[src/rtl/series_engine.sv]
// series_engine: self-sequencing power-series evaluator.
//   R = sum_k (+/-) c[k] * (x^2)^k, k = 0..TERMS-1, stopping early when a
//   term exceeds the threshold y. Owns its controller, coefficient file and
//   sticky overflow flag.
// Optional feature macro: SERIES_ALT_SIGN_EN
//   defined   -> alt_i = 1 alternates term signs +, -, +, ...
//   undefined -> alt_i is ignored and no sign state is built.
module series_engine #(
  parameter int WIDTH  = 16,
  parameter int TERMS  = 8,
  parameter int COEF_W = 8
) (
  input  logic                       clk_i,
  input  logic                       rst_i,
  input  logic                       start_i,
  input  logic [WIDTH-1:0]           x_i,
  input  logic [WIDTH-1:0]           y_i,
  input  logic                       alt_i,
  input  logic                       coef_we_i,
  input  logic [$clog2(TERMS)-1:0]   coef_addr_i,
  input  logic [COEF_W-1:0]          coef_data_i,
  output logic                       busy_o,
  output logic                       done_o,
  output logic [WIDTH-1:0]           result_o,
  output logic [$clog2(TERMS+1)-1:0] terms_used_o,
  output logic                       stopped_o,
  output logic                       overflow_o
);

  localparam int AW = $clog2(TERMS);
  localparam int TW = $clog2(TERMS+1);

  localparam logic [2:0] S_IDLE   = 3'd0;
  localparam logic [2:0] S_SQUARE = 3'd1;
  localparam logic [2:0] S_TERM   = 3'd2;
  localparam logic [2:0] S_ACCUM  = 3'd3;
  localparam logic [2:0] S_DONE   = 3'd4;

  logic [2:0]       state_q, state_d;
  logic [WIDTH-1:0] x_q, x_d;
  logic [WIDTH-1:0] y_q, y_d;
  logic [WIDTH-1:0] x2_q, x2_d;
  logic [WIDTH-1:0] p_q, p_d;
  logic [WIDTH-1:0] r_q, r_d;
  logic [WIDTH-1:0] a_q, a_d;
  logic [AW-1:0]    k_q, k_d;
  logic [WIDTH-1:0] result_q, result_d;
  logic [TW-1:0]    terms_q, terms_d;
  logic             stopped_q, stopped_d;
  logic             ovf_q, ovf_d;

  logic [COEF_W-1:0] coef_q [TERMS];

`ifdef SERIES_ALT_SIGN_EN
  logic alt_q, alt_d;
  logic sign_q, sign_d;
  logic sub_now;
  assign sub_now = sign_q;
`else
  logic sub_now;
  logic unused_alt;
  assign sub_now    = 1'b0;
  assign unused_alt = alt_i;
`endif

  // Full-width products; the high halves feed the overflow flag.
  logic [2*WIDTH-1:0] sq_full, term_full, pow_full;
  assign sq_full   = (2*WIDTH)'(x_q) * (2*WIDTH)'(x_q);
  assign term_full = (2*WIDTH)'(coef_q[k_q]) * (2*WIDTH)'(p_q);
  assign pow_full  = (2*WIDTH)'(p_q) * (2*WIDTH)'(x2_q);

  // Two's-complement add/sub with signed overflow detection.
  logic [WIDTH-1:0] acc_sum;
  logic             acc_ovf;
  always_comb begin
    acc_sum = '0;
    acc_ovf = 1'b0;
    if (sub_now) begin
      acc_sum = r_q - a_q;
      acc_ovf = (r_q[WIDTH-1] != a_q[WIDTH-1]) && (acc_sum[WIDTH-1] != r_q[WIDTH-1]);
    end else begin
      acc_sum = r_q + a_q;
      acc_ovf = (r_q[WIDTH-1] == a_q[WIDTH-1]) && (acc_sum[WIDTH-1] != r_q[WIDTH-1]);
    end
  end

  // Controller and datapath next-state.
  always_comb begin
    state_d   = state_q;
    x_d       = x_q;
    y_d       = y_q;
    x2_d      = x2_q;
    p_d       = p_q;
    r_d       = r_q;
    a_d       = a_q;
    k_d       = k_q;
    result_d  = result_q;
    terms_d   = terms_q;
    stopped_d = stopped_q;
    ovf_d     = ovf_q;
`ifdef SERIES_ALT_SIGN_EN
    alt_d     = alt_q;
    sign_d    = sign_q;
`endif
    case (state_q)
      S_IDLE: begin
        if (start_i) begin
          x_d     = x_i;
          y_d     = y_i;
`ifdef SERIES_ALT_SIGN_EN
          alt_d   = alt_i;
`endif
          state_d = S_SQUARE;
        end
      end
      S_SQUARE: begin
        x2_d      = sq_full[WIDTH-1:0];
        p_d       = WIDTH'(1);
        r_d       = '0;
        k_d       = '0;
        terms_d   = '0;
        stopped_d = 1'b0;
        ovf_d     = |sq_full[2*WIDTH-1:WIDTH];
`ifdef SERIES_ALT_SIGN_EN
        sign_d    = 1'b0;
`endif
        state_d   = S_TERM;
      end
      S_TERM: begin
        a_d = term_full[WIDTH-1:0];
        if (|term_full[2*WIDTH-1:WIDTH]) ovf_d = 1'b1;
        state_d = S_ACCUM;
      end
      S_ACCUM: begin
        if (a_q > y_q) begin
          // Threshold hit: the term is dropped and the run ends.
          stopped_d = 1'b1;
          result_d  = r_q;
          state_d   = S_DONE;
        end else begin
          r_d     = acc_sum;
          terms_d = terms_q + TW'(1);
          if (acc_ovf) ovf_d = 1'b1;
          if (k_q == AW'(TERMS-1)) begin
            result_d = acc_sum;
            state_d  = S_DONE;
          end else begin
            // Power only advances when another term follows.
            p_d = pow_full[WIDTH-1:0];
            if (|pow_full[2*WIDTH-1:WIDTH]) ovf_d = 1'b1;
            k_d = k_q + AW'(1);
`ifdef SERIES_ALT_SIGN_EN
            if (alt_q) sign_d = ~sign_q;
`endif
            state_d = S_TERM;
          end
        end
      end
      S_DONE:  state_d = S_IDLE;
      default: state_d = S_IDLE;
    endcase
  end

  // State registers with synchronous reset.
  always_ff @(posedge clk_i) begin
    if (rst_i) begin
      state_q   <= S_IDLE;
      x_q       <= '0;
      y_q       <= '0;
      x2_q      <= '0;
      p_q       <= '0;
      r_q       <= '0;
      a_q       <= '0;
      k_q       <= '0;
      result_q  <= '0;
      terms_q   <= '0;
      stopped_q <= 1'b0;
      ovf_q     <= 1'b0;
`ifdef SERIES_ALT_SIGN_EN
      alt_q     <= 1'b0;
      sign_q    <= 1'b0;
`endif
    end else begin
      state_q   <= state_d;
      x_q       <= x_d;
      y_q       <= y_d;
      x2_q      <= x2_d;
      p_q       <= p_d;
      r_q       <= r_d;
      a_q       <= a_d;
      k_q       <= k_d;
      result_q  <= result_d;
      terms_q   <= terms_d;
      stopped_q <= stopped_d;
      ovf_q     <= ovf_d;
`ifdef SERIES_ALT_SIGN_EN
      alt_q     <= alt_d;
      sign_q    <= sign_d;
`endif
    end
  end

  // Coefficient file: writable only while idle, so a write paired with start
  // lands before the first TERM reads it.
  always_ff @(posedge clk_i) begin
    if (rst_i) begin
      for (int i = 0; i < TERMS; i++) coef_q[i] <= '0;
    end else if (state_q == S_IDLE && coef_we_i && (int'(coef_addr_i) < TERMS)) begin
      coef_q[coef_addr_i] <= coef_data_i;
    end
  end

  assign busy_o       = (state_q != S_IDLE);
  assign done_o       = (state_q == S_DONE);
  assign result_o     = result_q;
  assign terms_used_o = terms_q;
  assign stopped_o    = stopped_q;
  assign overflow_o   = ovf_q;

endmodule

[config.mk]
export PLATFORM = ihp-sg13g2
export DESIGN_NAME = series_engine
export DESIGN_NICKNAME = d
export VERILOG_FILES = /design/src/rtl/series_engine.sv
export SDC_FILE = /design/constraint.sdc
export NUM_CORES = 2
export LEC_CHECK = 0
export BUFFER_PORTS_ARGS = -buffer_cell sg13g2_buf_4
export CELL_PAD_IN_SITES_DETAIL_PLACEMENT = 1
export CELL_PAD_IN_SITES_GLOBAL_PLACEMENT = 1
export CORE_MARGIN = 20
export CORE_UTILIZATION = 35
export DETAILED_ROUTE_END_ITERATION = 16
export GPL_ROUTABILITY_DRIVEN = 0
export PLACE_DENSITY = 0.58
export SYNTH_ARGS = -nofsm -noshare
export SYNTH_HDL_FRONTEND = slang
export SYNTH_SLANG_ARGS = --single-unit
[constraint.sdc]
create_clock -name clk_i -period 7.55 [get_ports clk_i]
set_clock_uncertainty 0.15 [all_clocks]
set_input_delay 0.755 -clock clk_i [delete_from_list [all_inputs] [get_ports clk_i]]
set_output_delay 0.755 -clock clk_i [all_outputs]
set_load 0.03 [all_outputs]
==> flow_summary_export.csv <==
group,metric,value,unit
status,status,"complete, but fails checks",
status,violations,"max-fanout violations",
drt,totalWireLength,168000,µm
floorplan,die_area,231000,µm²
sta,tightest_slew,0.949,ns
floorplan,nWellTaps,0,
power_and_ir_drop,internal_power,2.49,mW
drt,first_pass_iters,5,
final_layout,syn2layout_area_growth,0.125,%
yosys,ys_types,42,
floorplan,row_count,115,
clocking,clockBufferDepth,3,
min_path,holdPathStages,2,
yosys,synth_common_cells,"nand2_1 (989), xnor2_1 (657), nor2_1 (571)",
yosys,yosys_most_used_dff,"dfrbpq_1",
power_and_ir_drop,pwr-share-clk,0.417,
setup_path,cp.required,7.59,ns
min_path,hp-class,"flop to flop",
final_layout,n_antenna_cell,0,
yosys,synthTopCellsByArea,"xnor2_1 (14%), dfrbpq_1 (14%), nand2_1 (11%), o21ai_1 (7.3%), nor2_1 (6.1%)",
setup_path,worstSetupPathType,"flop to flop",
floorplan,fp.dieW,481,µm
final_layout,drive_above_1_share,0.0284,
clocking,clk_latency,0.32,ns
flow_run,max_cap_violations,0,
drt,ant_nets,0,
grt,grt_pass1_wl,260000,µm
clocking,tritoncts,"built",
clocking,cts_resized,0,
floorplan,die_y,481,µm
power_and_ir_drop,seqPwrFrac,0.440,
floorplan,io_pins,72,
setup_path,ff2ff_setup_slack,1.78,ns
sta,max-slew-margin-rel,0.621,
sta,drv_fanout,1,
clocking,numCtsBuffers,49,
clocking,cts_root_buf,"buf_16",
yosys,syn_inst,5983,
yosys,synth.top_cell.area_share,0.140,
power_and_ir_drop,p_sw,0.721,mW
placed_design,post_dp_cell_area,65800,µm²
yosys,synth_area,68000,µm²
sta,fmax,173,MHz
yosys,synth.avg_cell_area,11.4,µm²
yosys,synth_most_common_cell,"nand2_1",
sta,fin_crit_sh,0.764,
setup_path,slowest_stage,"nor4_1",
sta,drv_slew,0,
floorplan,start_util,0.355,
clocking,cts.sinks,190,
power_and_ir_drop,ir_drop,0.00275,V
setup_path,timing.rr.end,"overflow_o$_SDFFE_PP0P_",
sta,finalSetupViolations,0,
grt,grt_max_degree,17,
yosys,synth_top_area_cell,"xnor2_1",
setup_path,crit_fanout,8,
setup_path,crit_arrival,5.81,ns
setup_path,crit_top_cell,"o21ai_1",
final_layout,final_cell_area,68100,µm²
sta,finalSetupTns,0,ns
placed_design,dp_hpwl,140000,µm
drt,drt_iter0_markers,1685,
power_and_ir_drop,comb_power_share,0.142,
drt,viasPerCell,6.23,
grt,grt_pass1_vias,39000,
setup_path,ff2ff_path_depth,25,
yosys,ys_warn_count,1,
sta,hold_viol_final,0,
floorplan,core-area,191000,µm²
yosys,ys_seq_area_frac,0.137,
min_path,hold_end,"coef_q[0][7]$_SDFFCE_PN0P_",
min_path,hold_start,"coef_q[0][7]$_SDFFCE_PN0P_",
final_layout,finalNetCount,6029,
sta,finalCriticalPeriod,5.77,ns
grt,grt_use_total,0.0925,
setup_path,startpoint_type,"flop",
power_and_ir_drop,switching_share,0.224,
clocking,cts_setup_buffers,0,
drt,drc,0,
setup_path,crit_path_end_kind,"flop",
power_and_ir_drop,p_leak,7350,nW
clocking,path_clk_slew,0.02,ns
drt,wl_per_cell,28.1,µm
clocking,hold_buffers,0,
placed_design,port_buffers,70,
sta,rsz0062_at_grt,"false",
drt,vias,37300,
power_and_ir_drop,power,3.22,mW
power_and_ir_drop,p_per_area,47.3,nW/µm²
grt,antenna_found_initial,1,
setup_path,cpPeakStageDelay,0.64,ns
grt,overflow,0,
clocking,htreeDepth,5,
yosys,synth_seq_cells,190,
==> critical path, delay by kind of cell, from the launching register on <==
kind,cells,cell delay (ns)
AO/OA/AOI/OAI,7,1.58
multiplexers,2,0.39
AND/OR/NAND/NOR,7,1.47
flip-flops,1,0.25
buffers and inverters,3,0.79
XOR/XNOR,6,1.01
==> cells in the final DEF, fill, tap and decap left out, drive strengths merged, types with 22 or more instances in the layout <==
master  count
nand3b     38
dfrbpq    190
or2       113
a221oi     64
a21o      146
xnor2     657
o21ai     545
nand2    1004
xor2      263
a21oi     383
mux2      136
tiehi     190
or3        22
nor2b     137
inv       156
nand3     160
nand4     107
buf       488
a22oi     152
nor2      578
and3       34
nor3       99
and2      145
nand2b    112
nor4       34
==> cells by family after synthesis <==
| kind of cell | after synthesis | synth area share |
|---|---|---|
| AND/OR/NAND/NOR | 2607 | 0.320 |
| other | 1 | 0.000107 |
| AO/OA/AOI/OAI | 1290 | 0.190 |
| XOR/XNOR | 920 | 0.196 |
| buffers and inverters | 835 | 0.119 |
| multiplexers | 140 | 0.0386 |
| flip-flops | 190 | 0.137 |
==> power groups by stage <==
stage               logic (mW)  registers (mW)  clock network [mW]
finish                   0.459            1.42                1.34
global route             0.511            1.42                1.41
CTS                      0.459            1.42                1.36
detailed placement       0.458            1.43                   0
global placement         0.451            1.43                   0
floorplan                0.371            1.41                   0
==> how the worst max path moves through the flow <==
stage | cells after the start | slack (ns) | to
6_report | 25 | 1.78 | overflow_o$_SDFFE_PP0P_
5_1_grt | 26 | 1.09 | overflow_o$_SDFFE_PP0P_
3_3_place_gp | 26 | 1.68 | overflow_o$_SDFFE_PP0P_
3_5_place_dp | 26 | 1.63 | overflow_o$_SDFFE_PP0P_
4_1_cts | 26 | 1.59 | overflow_o$_SDFFE_PP0P_
2_1_floorplan | 30 | 3.56 | overflow_o$_SDFFE_PP0P_
==> registers in the layout, indices dropped and copies added (netlist names), named ones only <==
signal        flops
k_q               3
stopped_o         1
state_q           3
x_q              16
p_q              16
y_q              16
result_o         16
r_q              16
a_q              16
overflow_o        1
x2_q             15
coef_q           64
terms_used_o      4
==> layer usage <==
layer | global-route usage | routed length (µm) | up-vias
Metal5 | 0 | 11 | -
Metal4 | 0.00124 | 2480 | 5
Metal3 | 0.156 | 77000 | 315
Metal2 | 0.218 | 88600 | 17300
Metal1 | - | - | 19600
==> layout make-up <==
cell class | instances | area [µm²]
clock buffer | 49 | 2220
clock inverter | 2 | 10.9
fill | 14900 | 123000
inverter | 154 | 847
multi-input combinational | 4957 | 50600
sequential | 190 | 9310
tie | 190 | 1380
timing repair buffer | 439 | 3700
==> stage by stage <==
step / utilization / setup WS (ns) / hold slack [ns] / std cells
after floorplan: - / 3.56 / 0.122 / 6172
after global placement: 0.344 / 1.68 / 0.131 / 5930
after detailed placement: 0.344 / 1.63 / 0.135 / 5930
after CTS: 0.356 / 1.59 / 0.143 / 5981
after global routing: 0.356 / 1.09 / 0.153 / 5981
final: 0.356 / 1.78 / 0.140 / 5981
Note: power is estimated with default switching activity, not from simulation.
